<file path="config.mk">
export PLATFORM = ihp-sg13g2
export DESIGN_NAME = wbs_pdm_scheduler
export DESIGN_NICKNAME = d
export VERILOG_FILES = /design/src/rtl/wbs_pdm_scheduler.sv
export SDC_FILE = /design/constraint.sdc
export NUM_CORES = 1
export LEC_CHECK = 0
export ABC_AREA = 1
export BUFFER_PORTS_ARGS = -buffer_cell sg13g2_buf_2
export CAP_MARGIN = 5
export CORE_MARGIN = 20
export CORE_UTILIZATION = 55
export CTS_BUF_LIST = sg13g2_buf_8
export CTS_CLUSTER_SIZE = 6
export DETAILED_ROUTE_END_ITERATION = 8
export HOLD_SLACK_MARGIN = 0.1
export MAX_ROUTING_LAYER = Metal4
export PLACE_DENSITY = 0.88
export SYNTH_ARGS = -nofsm -noshare
export SYNTH_HDL_FRONTEND = slang
export SYNTH_SLANG_ARGS = --single-unit
</file>
<file path="constraint.sdc">
create_clock -name clk -period 3.6 [get_ports clk]
set_clock_uncertainty 0.15 [all_clocks]
set_input_delay 0.36 -clock clk [delete_from_list [all_inputs] [get_ports clk]]
set_output_delay 0.36 -clock clk [all_outputs]
set_load 0.05 [all_outputs]
</file>
<file path="src/rtl/wbs_pdm_scheduler.sv">
// Wishbone-configured round-robin level scheduler for a bank of PDM channel modulators.
// Latency: bus ack 1 cycle after request; a channel strobe appears 1 cycle after its visit is decided.
// Backpressure: none; ack gaps requests by one cycle, and a tick that arrives during a scan is dropped and flagged as overrun.
//
// Ports:
//   clk, rst                 clock, synchronous active-high reset
//   wb_cyc_i .. wb_ack_o     wishbone slave (word addressed, 32-bit data)
//   ch_stb                   one-hot load strobe, one bit per channel
//   ch_data                  shared level bus, valid with ch_stb, held between strobes
//   tick_o                   one-cycle pulse in the first cycle of each scan
module wbs_pdm_scheduler #(
  parameter int CHANNELS       = 4,
  parameter int BIT_RESOLUTION = 8,
  parameter int DIV_WIDTH      = 16,
  parameter int DIV_RESET      = 1000,
  parameter int ADDR_WIDTH     = 4
) (
  input  logic                      clk,
  input  logic                      rst,
  input  logic                      wb_cyc_i,
  input  logic                      wb_stb_i,
  input  logic                      wb_we_i,
  input  logic [ADDR_WIDTH-1:0]     wb_adr_i,
  input  logic [31:0]               wb_dat_i,
  output logic [31:0]               wb_dat_o,
  output logic                      wb_ack_o,
  output logic [CHANNELS-1:0]       ch_stb,
  output logic [BIT_RESOLUTION-1:0] ch_data,
  output logic                      tick_o
);

  localparam int IDXW = (CHANNELS > 1) ? $clog2(CHANNELS) : 1;
  localparam logic [IDXW-1:0]       LAST_IDX  = IDXW'(CHANNELS - 1);
  localparam logic [ADDR_WIDTH-1:0] DIV_ADDR  = ADDR_WIDTH'(2 * CHANNELS);
  localparam logic [ADDR_WIDTH-1:0] STEP_ADDR = ADDR_WIDTH'(2 * CHANNELS + 1);
  localparam logic [ADDR_WIDTH-1:0] STAT_ADDR = ADDR_WIDTH'(2 * CHANNELS + 2);

  typedef enum logic {IDLE, SCAN} state_t;

  state_t                    state_q, state_d;
  logic [IDXW-1:0]           idx_q;
  logic [BIT_RESOLUTION-1:0] target_q  [CHANNELS];
  logic [BIT_RESOLUTION-1:0] current_q [CHANNELS];
  logic [BIT_RESOLUTION-1:0] step_q;
  logic [DIV_WIDTH-1:0]      divider_q, presc_q;
  logic                      overrun_q;

  logic        bus_req, wr_en, rd_en, tick, busy, ovr_set;
  logic [31:0] rd_data;
  logic        unused_bits;

  assign bus_req = wb_cyc_i & wb_stb_i & ~wb_ack_o;
  assign wr_en   = bus_req & wb_we_i;
  assign rd_en   = bus_req & ~wb_we_i;
  assign tick    = (presc_q == divider_q);
  assign busy    = (state_q == SCAN);
  assign ovr_set = tick & busy;
  assign unused_bits = ^wb_dat_i;

  // Read data is captured at request time. A tick landing in the same cycle
  // as a status read is reported immediately so the event is never lost.
  always_comb begin
    rd_data = '0;
    for (int i = 0; i < CHANNELS; i++) begin
      if (wb_adr_i == ADDR_WIDTH'(i))            rd_data = 32'(target_q[i]);
      if (wb_adr_i == ADDR_WIDTH'(CHANNELS + i)) rd_data = 32'(current_q[i]);
    end
    if (wb_adr_i == DIV_ADDR)  rd_data = 32'(divider_q);
    if (wb_adr_i == STEP_ADDR) rd_data = 32'(step_q);
    if (wb_adr_i == STAT_ADDR) rd_data = {30'd0, busy, overrun_q | ovr_set};
  end

  always_ff @(posedge clk) begin
    if (rst) begin
      wb_ack_o  <= 1'b0;
      wb_dat_o  <= '0;
      step_q    <= '0;
      divider_q <= DIV_WIDTH'(DIV_RESET);
      overrun_q <= 1'b0;
      for (int i = 0; i < CHANNELS; i++) target_q[i] <= '0;
    end else begin
      wb_ack_o <= bus_req;
      if (rd_en) wb_dat_o <= rd_data;
      if (wr_en) begin
        for (int i = 0; i < CHANNELS; i++)
          if (wb_adr_i == ADDR_WIDTH'(i)) target_q[i] <= wb_dat_i[BIT_RESOLUTION-1:0];
        if (wb_adr_i == DIV_ADDR)  divider_q <= wb_dat_i[DIV_WIDTH-1:0];
        if (wb_adr_i == STEP_ADDR) step_q    <= wb_dat_i[BIT_RESOLUTION-1:0];
      end
      // Set wins over clear-on-read.
      if (ovr_set)
        overrun_q <= 1'b1;
      else if (rd_en && wb_adr_i == STAT_ADDR)
        overrun_q <= 1'b0;
    end
  end

  // Prescaler: 0..divider, wrap produces the tick; a divider write restarts it.
  always_ff @(posedge clk) begin
    if (rst || (wr_en && wb_adr_i == DIV_ADDR) || tick)
      presc_q <= '0;
    else
      presc_q <= presc_q + 1'b1;
  end

  always_ff @(posedge clk) begin
    if (rst) state_q <= IDLE;
    else     state_q <= state_d;
  end

  always_comb begin
    state_d = state_q;
    case (state_q)
      IDLE:    if (tick) state_d = SCAN;
      SCAN:    if (idx_q == LAST_IDX) state_d = IDLE;
      default: state_d = IDLE;
    endcase
  end

  // Slew of the visited channel; the extra top bit carries the sign of the
  // difference so the step is applied toward the target without wrapping.
  logic [BIT_RESOLUTION-1:0] cur_lvl, tgt_lvl, new_lvl;
  logic [BIT_RESOLUTION:0]   diff, mag;

  always_comb begin
    cur_lvl = current_q[idx_q];
    tgt_lvl = target_q[idx_q];
    diff    = {1'b0, tgt_lvl} - {1'b0, cur_lvl};
    mag     = diff[BIT_RESOLUTION] ? -diff : diff;
    if (step_q == '0 || mag <= {1'b0, step_q})
      new_lvl = tgt_lvl;
    else if (diff[BIT_RESOLUTION])
      new_lvl = cur_lvl - step_q;
    else
      new_lvl = cur_lvl + step_q;
  end

  always_ff @(posedge clk) begin
    if (rst) begin
      idx_q   <= '0;
      tick_o  <= 1'b0;
      ch_stb  <= '0;
      ch_data <= '0;
      for (int i = 0; i < CHANNELS; i++) current_q[i] <= '0;
    end else begin
      tick_o <= tick & ~busy;
      ch_stb <= '0;
      if (!busy) begin
        idx_q <= '0;
      end else begin
        current_q[idx_q] <= new_lvl;
        ch_data          <= new_lvl;
        ch_stb[idx_q]    <= 1'b1;
        idx_q            <= (idx_q == LAST_IDX) ? '0 : idx_q + 1'b1;
      end
    end
  end

endmodule

</file>
* Word level (Yosys, flattened, before mapping)
Memories as Yosys holds them, arrays and structs flattened. A register that Yosys moved wholly into a read port is not among the register bits. Index checks and enable logic that the tools add are counted.
Storage, ports and cells: register bits 90, RAM bits 64, memories 2
Cells by class: $add $sub $neg 6, magnitude comparators 3, eq/ne operators 12, mux-type cells 51, bitwise gates (word level) 14, reductions and logical operators 14
Memory list:
- current_q | words 4, bits a word 8, read ports 5, clocked after Yosys merged registers in 1, write ports 4, RTL line 43 | logic [BIT_RESOLUTION-1:0] current_q [CHANNELS];
- target_q | words 4, bits a word 8, read ports 5, clocked after Yosys merged registers in 1, write ports 4, RTL line 42 | logic [BIT_RESOLUTION-1:0] target_q [CHANNELS];
Operator list (count):
- $mux 32 | 8
- $mux 8 | 10
- $mux 1 | 27
- $add 16x1->16 const B | 1
- $eq 16x16->1 | 1
- $eq 4x3->1 const B | 4
- $eq 4x4->1 const B | 3
- $le 9x8->1 | 1
- $mux 9 | 1
- $neg 9->9 | 1
- $sub 8x8->9 | 1
- $add 8x8->8 | 1
- $eq 4x2->1 const B | 2
- $logic_not 8->1 | 1
- $reduce_or 8->1 | 1
- $sub 8x8->8 | 1
- $and 1x1->1 | 6
- $mux 2 | 3
- $or 1x1->1 | 5
- $eq 4x1->1 const B | 1
- $logic_not 4->1 | 1
- $reduce_and 2->1 | 2
- $logic_and 1x1->1 | 3
- $logic_or 1x1->1 | 3
- 10 further kinds | 12

* Logic depth before layout (Yosys ltp)
Gate-level depths: netlist (run 1).
depth after elaboration 12, gate-level depth with buffers 40, gate-level depth less buffers 36

* Least setup slack after synthesis (run 1)
Ideal clock, no wire load.
path kind register to register, start point register idx_q[0], end point memory current_q[2][2], arrival 2.522 ns, path slack 0.800 ns, cell stages (with the launch flop) 39, clock period less this slack 2.800 ns, path through dfrbpq_1 buf_16 inv_8 nand2_2 buf_4 nor2_1 nor2_2 nand2_2 nand2_1 a21oi_1 nor2b_2 nor2b_2 nand2_2 nand3_1 nand2_2 nand2_2 nand2_2 nand2_2 (+3 left out) buf_8 nor2_2 a21oi_2 nand2_2 nand2_2 nand2_2 a21oi_2 o21ai_1 xnor2_1 nand2_1 o21ai_1 nand2b_2 buf_8 nand2_2 nand3_1 inv_2 nand2_1 o21ai_1
RTL lines:
- start: declaration | RTL line 41 | logic [IDXW-1:0] idx_q;
- start signal: assignment | RTL line 154 | idx_q <= (idx_q == LAST_IDX) ? '0 : idx_q + 1'b1;
- end: declaration | RTL line 43

==> results.toml, run 1 <==
[yosys]
synth_compound_area_frac = 0.138
synth_area_mm2 = 0.0144
synth_most_common_cell = "nand2_1"
synth.area.mux_share = 0
ys_types = 35
synthTopCellsByCount = "nand2_1, dfrbpq_1, inv_1, o21ai_1, nor2_1"
ys_warn_count = 1
synth-xor-area-share = 0.0463
seq_area_frac_synth = 0.468
ys_ff_latch = 138
netlist_top_cells_area = "dfrbpq_1, nand2_1, o21ai_1"
synth.largest_area_cell = "dfrbpq_1"
syn_inst = 1032
synth-main-ff-cell = "dfrbpq_1"
yosys.area_share.simple = 0.248
avgSynthCellArea_um2 = 14.0
synth_comb_area_leader = "simple AND/OR/NAND/NOR gates"
synth_top_area_share = 0.468

[power_and_ir_drop]
max-vdd-ir-drop_v = 0.00690
p_leak_nw = 622
power_switching_mw = 0.619
switching_share = 0.166
power_frac_clock = 0.405
power_frac_seq = 0.558
combPwrFrac = 0.037
power_density_mw_per_mm2 = 215
power.internal_mw = 3.12

[timing]
setup_viol = 0
worst_slew_pin_slew_ns = 0.626
max_slew_margin = 0.751
fin_crit_ns = 3.34
fmax_mhz = 299
hold_slack_ns = 0.141
maxSlewViolCount = 0
finalCritPeriodShare = 0.928
fanout_violations = 1
hold_violations = 0

[cts]
root_buffer = "buf_8"
clockBufferDepth = 3
numCtsBuffers = 49
clkTransAtPathRegs_ns = 0.03
cts_sinks = 138
cts_max_level = 5
clk_latency_ns = 0.31
cts_tree = "built"

[worst_hold_path]
hold_path_depth = 3
whs_endpoint = "target_q[0][6]"
hp-start = "wb_dat_i[6]"
hp-class = "in2reg"

[worst_setup_path]
cp_max_fo = 7
crit_type = "reg2reg"
r2r-start = "idx_q[1]"
reg2reg_setup_slack_ns = 0.26
crit_top_cell = "nand2_1"
worst_setup_path_start_kind = "flip-flop"
worstPathArrival_ns = 3.36
required_ns = 3.62
critical-path-top-delay-family = "simple AND/OR/NAND/NOR gates"
end_kind = "flip-flop"
crit_path_top_delay_cell = "dfrbpq_2"
worstRegToRegCells = 35
r2r-end = "current_q[2][1]"
cp_num_buf_inv = 8
cpPeakStageDelay_ns = 0.25

[drt]
drt_iter0_markers = 628
viasPerCell = 5.89
first_pass_iters = 5
wl_metal2_um = 15400
metal4_length_um = 3530
ant_nets = 0
wl_metal3_um = 14400
wl_per_cell_um = 25.4
drc = 0
vias = 7729
wl_um = 33300
routed.top_layer = "Metal4"

[placed_design]
place_congestion = 0.653
dp_hpwl_um = 25200
port_buffers = 54

[cells_and_area]
finalCoreUtilization = 0.676
antennaDiodeCount = 0
area_delta_synth_final_pct = 20.3
fin_nets = 1345
drive_gt1_frac = 0.133

[die]
num_io_pins = 87
initial_core_util = 0.562
dieArea_mm2 = 0.0408
n_tap_cell = 0
design.core.area_mm2 = 0.0257
die_w_um = 202
fp.dieH_um = 202
num_rows = 42

[status]
failed_checks = "fanout limit"
status = "complete, but fails checks"

[global_route]
grtUsageTotal = 0.147
first_global_vias = 7303
gr-total-overflow = 0
grt_pass1_wl_um = 50000
grt_max_degree = 17
antenna_found_initial = 0

[flow_run]
cap_viol_max_count = 0
[area by class of cell]
type,instances,area [um2]
Multi-Input combinational cell,690,6250
Inverter,139,806
Tie cell,154,1120
Timing Repair Buffer,132,1220
Fill cell,1239,8310
Clock inverter,10,54.4
Clock buffer,49,1160
Sequential cell,138,6760
[worst max-delay path by stage]
stage,end,from,cells past startpoint
floorplan,current_q[2][2],idx_q[0],38
global placement,current_q[2][0],idx_q[0],35
detailed placement,current_q[0][0],idx_q[0],35
CTS,current_q[2][1],idx_q[0],35
global route,current_q[1][1],idx_q[1],35
finish,current_q[2][1],idx_q[1],35
[power groups by stage]
stage / Clock (mW) / Combinational [mW] / Sequential, mW
floorplan: 0 / 0.0909 / 2.10
global placement: 0 / 0.121 / 2.10
detailed placement: 0 / 0.124 / 2.10
CTS: 1.51 / 0.130 / 2.08
global route: 1.58 / 0.151 / 2.08
finish: 1.51 / 0.139 / 2.08
[cell usage in the layout, fill, tap and decap left out, types with 13 or more instances in the layout]
| cell | instances |
|---|---|
| nand2_1 | 195 |
| inv_1 | 138 |
| tiehi | 138 |
| dfrbpq_1 | 136 |
| o21ai_1 | 121 |
| nor2_1 | 94 |
| buf_2 | 59 |
| buf_1 | 55 |
| buf_8 | 50 |
| a21oi_1 | 47 |
| nand3_1 | 38 |
| nand2_2 | 28 |
| xnor2_1 | 25 |
| nor3_1 | 23 |
| xor2_1 | 21 |
| a22oi_1 | 19 |
| tielo | 16 |
| nand2b_1 | 15 |
| a221oi_1 | 13 |
[metal layers]
metal   vias to the layer above  global-route usage
Metal1                     3816                   -
Metal2                     3385               0.258
Metal3                      528               0.167
Metal4                        0             0.00904
Metal5                        -                   -
[cell families after synthesis]
| kind of cell | count (synthesis) |
|---|---|
| compound gates | 205 |
| other cells | 2 |
| buf+inv | 202 |
| xor+xnor | 46 |
| simple gates | 439 |
| flops | 138 |
[tightest hold or removal path, cell delays in order]
cell and delay, ns:
buf_2 0.10, nand2_1 0.05, o21ai_1 0.05
[state kept, by name, summed over array words and instances, names as in the netlist]
register / cells
presc_q: 16
wb_dat_o: 16
divider_q: 16
ch_stb: 4
overrun_q: 1
busy: 1
current_q: 32
ch_data: 8
wb_ack_o: 1
target_q: 32
idx_q: 2
tick_o: 1
step_q: 8
[per-stage QoR]
stage          instance area [um2]  instances  setup TNS, ns  setup WS, ns  power, mW
2_1_floorplan                15500       1184              0         0.800       2.19
3_3_place_gp                 15700       1221              0         0.167       2.22
3_5_place_dp                 15700       1221              0        0.0534       2.22
4_1_cts                      17100       1289              0        0.0129       3.73
5_1_grt                      17400       1312         -0.521       -0.0494       3.82
6_report                     17400       1312              0         0.259       3.74
[what timing repair did]
action	in CTS	in global routing
endpoints found under the setup margin	0	40
hold buffers	9	1
gates resized for setup	0	11
hold endpoints to repair	8	1
setup buffers	0	22
No activity file was read; power rests on OpenSTA's default activity.
==> run 2, diff against run 1 <==
RECOVER_POWER = 100   (was unset)
==> run 2 against run 1 <==
Effect of this change:
- sequential cell count is the same
- maximum frequency hardly changed
- worst setup slack got worse by 0.0011 ns
- critical endpoint is now current_q[1][1]
- the run still ends with fanout limit unresolved
- global-route usage unchanged
- die area unchanged
- non-clock buffer count unchanged
- count of clock-buffer cells in the layout is the same
- cell area decreased by 0.32%
- largest cell class unchanged
==> results.toml, run 2 (synthesis results as in run 1) <==
[worst_hold_path]
hp-class = "reg2reg"

[timing]
finalCritPeriodShare = 0.928
finalSetupTns_ns = 0
fin_crit_ns = 3.34
fmax_mhz = 299
fanout_violations = 1
max_slew_margin = 0.742
hold_violations = 0
hold_slack_ns = 0.142
worst_slew_pin_slew_ns = 0.648
setup_viol = 0
maxSlewViolCount = 0
layout_setup_ws_ns = 0.258

[drt]
drt_iter0_markers = 655
wl_per_cell_um = 25.3
drc = 0
first_pass_iters = 5
viasPerCell = 5.88
ant_nets = 0
wl_um = 33200
vias = 7719

[power_and_ir_drop]
switching_share = 0.166
power.internal_mw = 3.12
max-vdd-ir-drop_v = 0.00698
power_switching_mw = 0.620
power_frac_seq = 0.558
combPwrFrac = 0.037
p_leak_nw = 623
power_density_mw_per_mm2 = 216
power_frac_clock = 0.405

[cells_and_area]
final_cell_mix = "nand2_1, inv_1, tiehi, dfrbpq_1, o21ai_1"
final_common_cell = "nand2_1"
area_delta_synth_final_pct = 19.9
fin_cells = 1312
antennaDiodeCount = 0
finalInstanceArea_mm2 = 0.0173
drive_gt1_frac = 0.110
top_regs = "current_q (32), target_q (32)"
fin_nets = 1345

[worst_setup_path]
required_ns = 3.62
cp_num_buf_inv = 8
critical-path-top-delay-family = "simple AND/OR/NAND/NOR gates"
crit_type = "reg2reg"
cpPeakStageDelay_ns = 0.25
crit_top_cell = "nand2_1"
worst_setup_path_start_kind = "flip-flop"
worstPathArrival_ns = 3.36
end_kind = "flip-flop"
crit_path_top_delay_cell = "dfrbpq_2"
cp_max_fo = 7

[placed_design]
place_congestion = 0.653
dp_slack_ns = 0.0534
dp.cells = 1221
dp_hpwl_um = 25200
port_buffers = 54
dpl_cell_area_mm2 = 0.0157

[global_route]
gr-total-overflow = 0
antenna_found_initial = 0
grt_max_degree = 17
first_global_vias = 7303
grt_pass1_wl_um = 50000
grtUsageTotal = 0.147

[die]
num_io_pins = 87
num_rows = 42
n_tap_cell = 0
design.core.area_mm2 = 0.0257
die_w_um = 202
fp.dieH_um = 202
dieArea_mm2 = 0.0408
initial_core_util = 0.562

[cts]
cts_tree = "built"
cts_sinks = 138
clockBufferDepth = 3
clkTransAtPathRegs_ns = 0.03
cts_max_level = 5
clk_latency_ns = 0.31
root_buffer = "buf_8"
numCtsBuffers = 49

[flow_run]
cap_viol_max_count = 0

[status]
failed_checks = "fanout limit"
status = "complete, but fails checks"
==> run 2: cell count changes in the layout (fill, tap and decap cells not counted) <==
| cell | delta |
|---|---|
| buf_1 | +31 |
| buf_2 | -31 |
==> run 2: cell type report <==
class,instances,area (um2)
fill,1248,8360
clock inverter,10,54.4
multi-input combinational,690,6250
tie,154,1120
inverter,139,806
timing repair buffer,132,1170
clock buffer,49,1160
sequential,138,6760
==> run 2: metal layers <==
| layer | routed length, um | vias to the layer above | GRT usage |
|---|---|---|---|
| Metal5 | 0 | - | - |
| Metal4 | 3280 | 0 | 0.00904 |
| Metal3 | 14400 | 491 | 0.167 |
| Metal2 | 15500 | 3411 | 0.258 |
| Metal1 | - | 3817 | - |
==> run 2: what timing repair did <==
| action | CTS | global route |
|---|---|---|
| setup buffers | 0 | 22 |
| endpoints found under the setup margin | 0 | 40 |
| endpoints found under the hold margin | 8 | 1 |
| hold buffers | 9 | 1 |
| resized for setup | 0 | 11 |
==> run 2: final timing paths <==
path | cells after the start | endpoint | start | slack [ns]
max | 35 | current_q[1][1] | idx_q[1] | 0.26
min reg2reg | 2 | ch_data[2] | ch_data[2] | 0.14
min | 2 | ch_data[2] | ch_data[2] | 0.14
max reg2reg | 35 | current_q[1][1] | idx_q[1] | 0.26
==> run 2: through the flow <==
stage / util / power, mW
after floorplan: - / 2.19
after global placement: 0.613 / 2.22
after detailed placement: 0.613 / 2.22
after CTS: 0.666 / 3.73
after global routing: 0.674 / 3.82
final: 0.674 / 3.74
==> run 2: worst min-delay path, cell delays in order (launching register included) <==
cell      delay, ns
dfrbpq_1       0.17
inv_1          0.04
o21ai_1        0.05
==> run 2: power by group through the flow <==
stage               combinational, mW  sequential [mW]  clock (mW)
CTS                             0.130             2.08        1.51
detailed placement              0.124             2.10           0
finish                          0.139             2.08        1.51
global route                    0.151             2.08        1.58
floorplan                      0.0909             2.10           0
global placement                0.121             2.10           0
==> run 3, diff against run 2 <==
clock period = 4.18 ns   (was 3.6 ns; I/O delays follow)
==> run 3 against run 2 <==
Effect of this change:
- the flow still finishes with violations (fanout limit)
- die area unchanged
- non-clock buffer count down 41
- maximum frequency down 13%
- largest power group unchanged
==> results.toml, run 3 (synthesis results as in run 1) <==
[status]
status = "complete, but fails checks"
failed_checks = "fanout limit"

[global_route]
grtUsageTotal = 0.145
grt_use_metal2 = 0.253
gr-total-overflow = 0
grt_max_degree = 17
grt_pass1_wl_um = 49400
grt-busiest-layer = "Metal2"
first_global_vias = 7315
antenna_found_initial = 0
use_metal3 = 0.168
grt_util_metal4 = 0.00850

[worst_setup_path]
cp_max_fo = 8
crit_top_cell = "nand2_2"
cp_num_buf_inv = 4
end_kind = "flip-flop"
worst_setup_path_start_kind = "flip-flop"
required_ns = 4.19
crit_type = "reg2reg"
critical-path-top-delay-family = "simple AND/OR/NAND/NOR gates"
cpPeakStageDelay_ns = 0.30
crit_path_top_delay_cell = "dfrbpq_1"
worstPathArrival_ns = 3.83

[die]
num_rows = 42
design.core.area_mm2 = 0.0257
dieArea_mm2 = 0.0408
num_io_pins = 87
die_w_um = 202
fp.dieH_um = 202
initial_core_util = 0.562
n_tap_cell = 0

[cells_and_area]
final_common_cell = "nand2_1"
area_delta_synth_final_pct = 16.5
fin_nets = 1304
fillerInstances = 1296
antennaDiodeCount = 0
drive_gt1_frac = 0.0905
layout.area.seq_mm2 = 0.00676
multi_input_area_mm2 = 0.00621
fin_cells = 1271
finalCoreUtilization = 0.655
final_cell_mix = "nand2_1, inv_1, dfrbpq_1, tiehi, o21ai_1"
finalInstanceArea_mm2 = 0.0168
top_regs = "current_q (32), target_q (32)"

[timing]
hold_violations = 0
rsz0062_at_grt = "no"
fanout_violations = 1
max_slew_margin = 0.757
maxSlewViolCount = 0
setup_viol = 0
worst_slew_pin_slew_ns = 0.608
finalCritPeriodShare = 0.914
fin_crit_ns = 3.82
fmax_mhz = 262
finalSetupTns_ns = 0

[drt]
drt_iter0_markers = 554
wl_um = 32200
viasPerCell = 5.81
wl_metal3_um = 14200
ant_nets = 0
wl_per_cell_um = 25.3
drc = 0
wl_metal2_um = 15400
vias = 7384
first_pass_iters = 7
metal4_length_um = 2600

[placed_design]
port_buffers = 54
dp.cells = 1210
dpl_cell_area_mm2 = 0.0157
place_congestion = 0.664
dp_hpwl_um = 25000

[cts]
cts_max_level = 5
numCtsBuffers = 49
cts_tree = "built"
clk_latency_ns = 0.30
cts_sinks = 138
clockBufferDepth = 3
postCtsSetupRepairBufs = 0
clkTransAtPathRegs_ns = 0.03
root_buffer = "buf_8"

[power_and_ir_drop]
power_density_mw_per_mm2 = 191
total_power_mw = 3.20
max-vdd-ir-drop_v = 0.00592
p_leak_nw = 640

[worst_hold_path]
hp-class = "in2reg"

[flow_run]
cap_viol_max_count = 0
run 3: cell types whose count changed in the layout (fill, tap and decap cells not counted), sizes merged:
cell,previous run,this run
dlygate4sd3,10,2
buf,171,138
run 3: worst paths after layout:
check,endpoint,cells after the start,slack [ns],start
setup / recovery,current_q[1][0],36,0.36,idx_q[0]
hold / removal,divider_q[14],3,0.14,wb_dat_i[14]
setup reg to reg,current_q[1][0],36,0.36,idx_q[0]
hold reg to reg,wb_ack_o,1,0.14,wb_ack_o
run 3: metal layers:
| metal | vias to the layer above | share of wire |
|---|---|---|
| Metal5 | - | 0 |
| Metal4 | 0 | 0.081 |
| Metal3 | 371 | 0.44 |
| Metal2 | 3290 | 0.48 |
| Metal1 | 3723 | - |
run 3: metrics by stage:
step	worst slack (ns)	hold slack (ns)
2_1_floorplan	1.38	0.119
3_3_place_gp	0.553	0.125
3_5_place_dp	0.418	0.141
4_1_cts	0.395	0.120
5_1_grt	0.00261	0.104
6_report	0.358	0.138
run 3: cell type report:
| type | count | area share |
|---|---|---|
| clock buffers | 49 | 0.0687 |
| clock inverters | 10 | 0.00324 |
| inverters | 139 | 0.0474 |
| multi-input cells | 690 | 0.370 |
| flip-flops and latches | 138 | 0.402 |
| tie cells | 154 | 0.0665 |
| repair buffers | 91 | 0.0427 |
run 3: where the power goes:
part | internal (mW) | switching [mW] | total (mW)
clock | 0.863 | 0.434 | 1.30
combinational | 0.0253 | 0.0873 | 0.113
sequential | 1.79 | 0.00418 | 1.79
total | 2.68 | 0.525 | 3.20
run 3: timing repair:
item,4_1_cts,5_1_grt
endpoints found under the hold margin,0,2
gates resized for setup,0,0
hold buffers,0,2
run 3: worst reg2reg max path, delay by kind of cell, from the launching register on:
kind / cells / stage delay (ns)
xor gates and xnor gates: 1 / 0.11
AOI/OAI and AO/OA: 5 / 0.37
buffers and inverters: 4 / 0.65
and+or+nand+nor: 26 / 2.11
DFF: 1 / 0.30
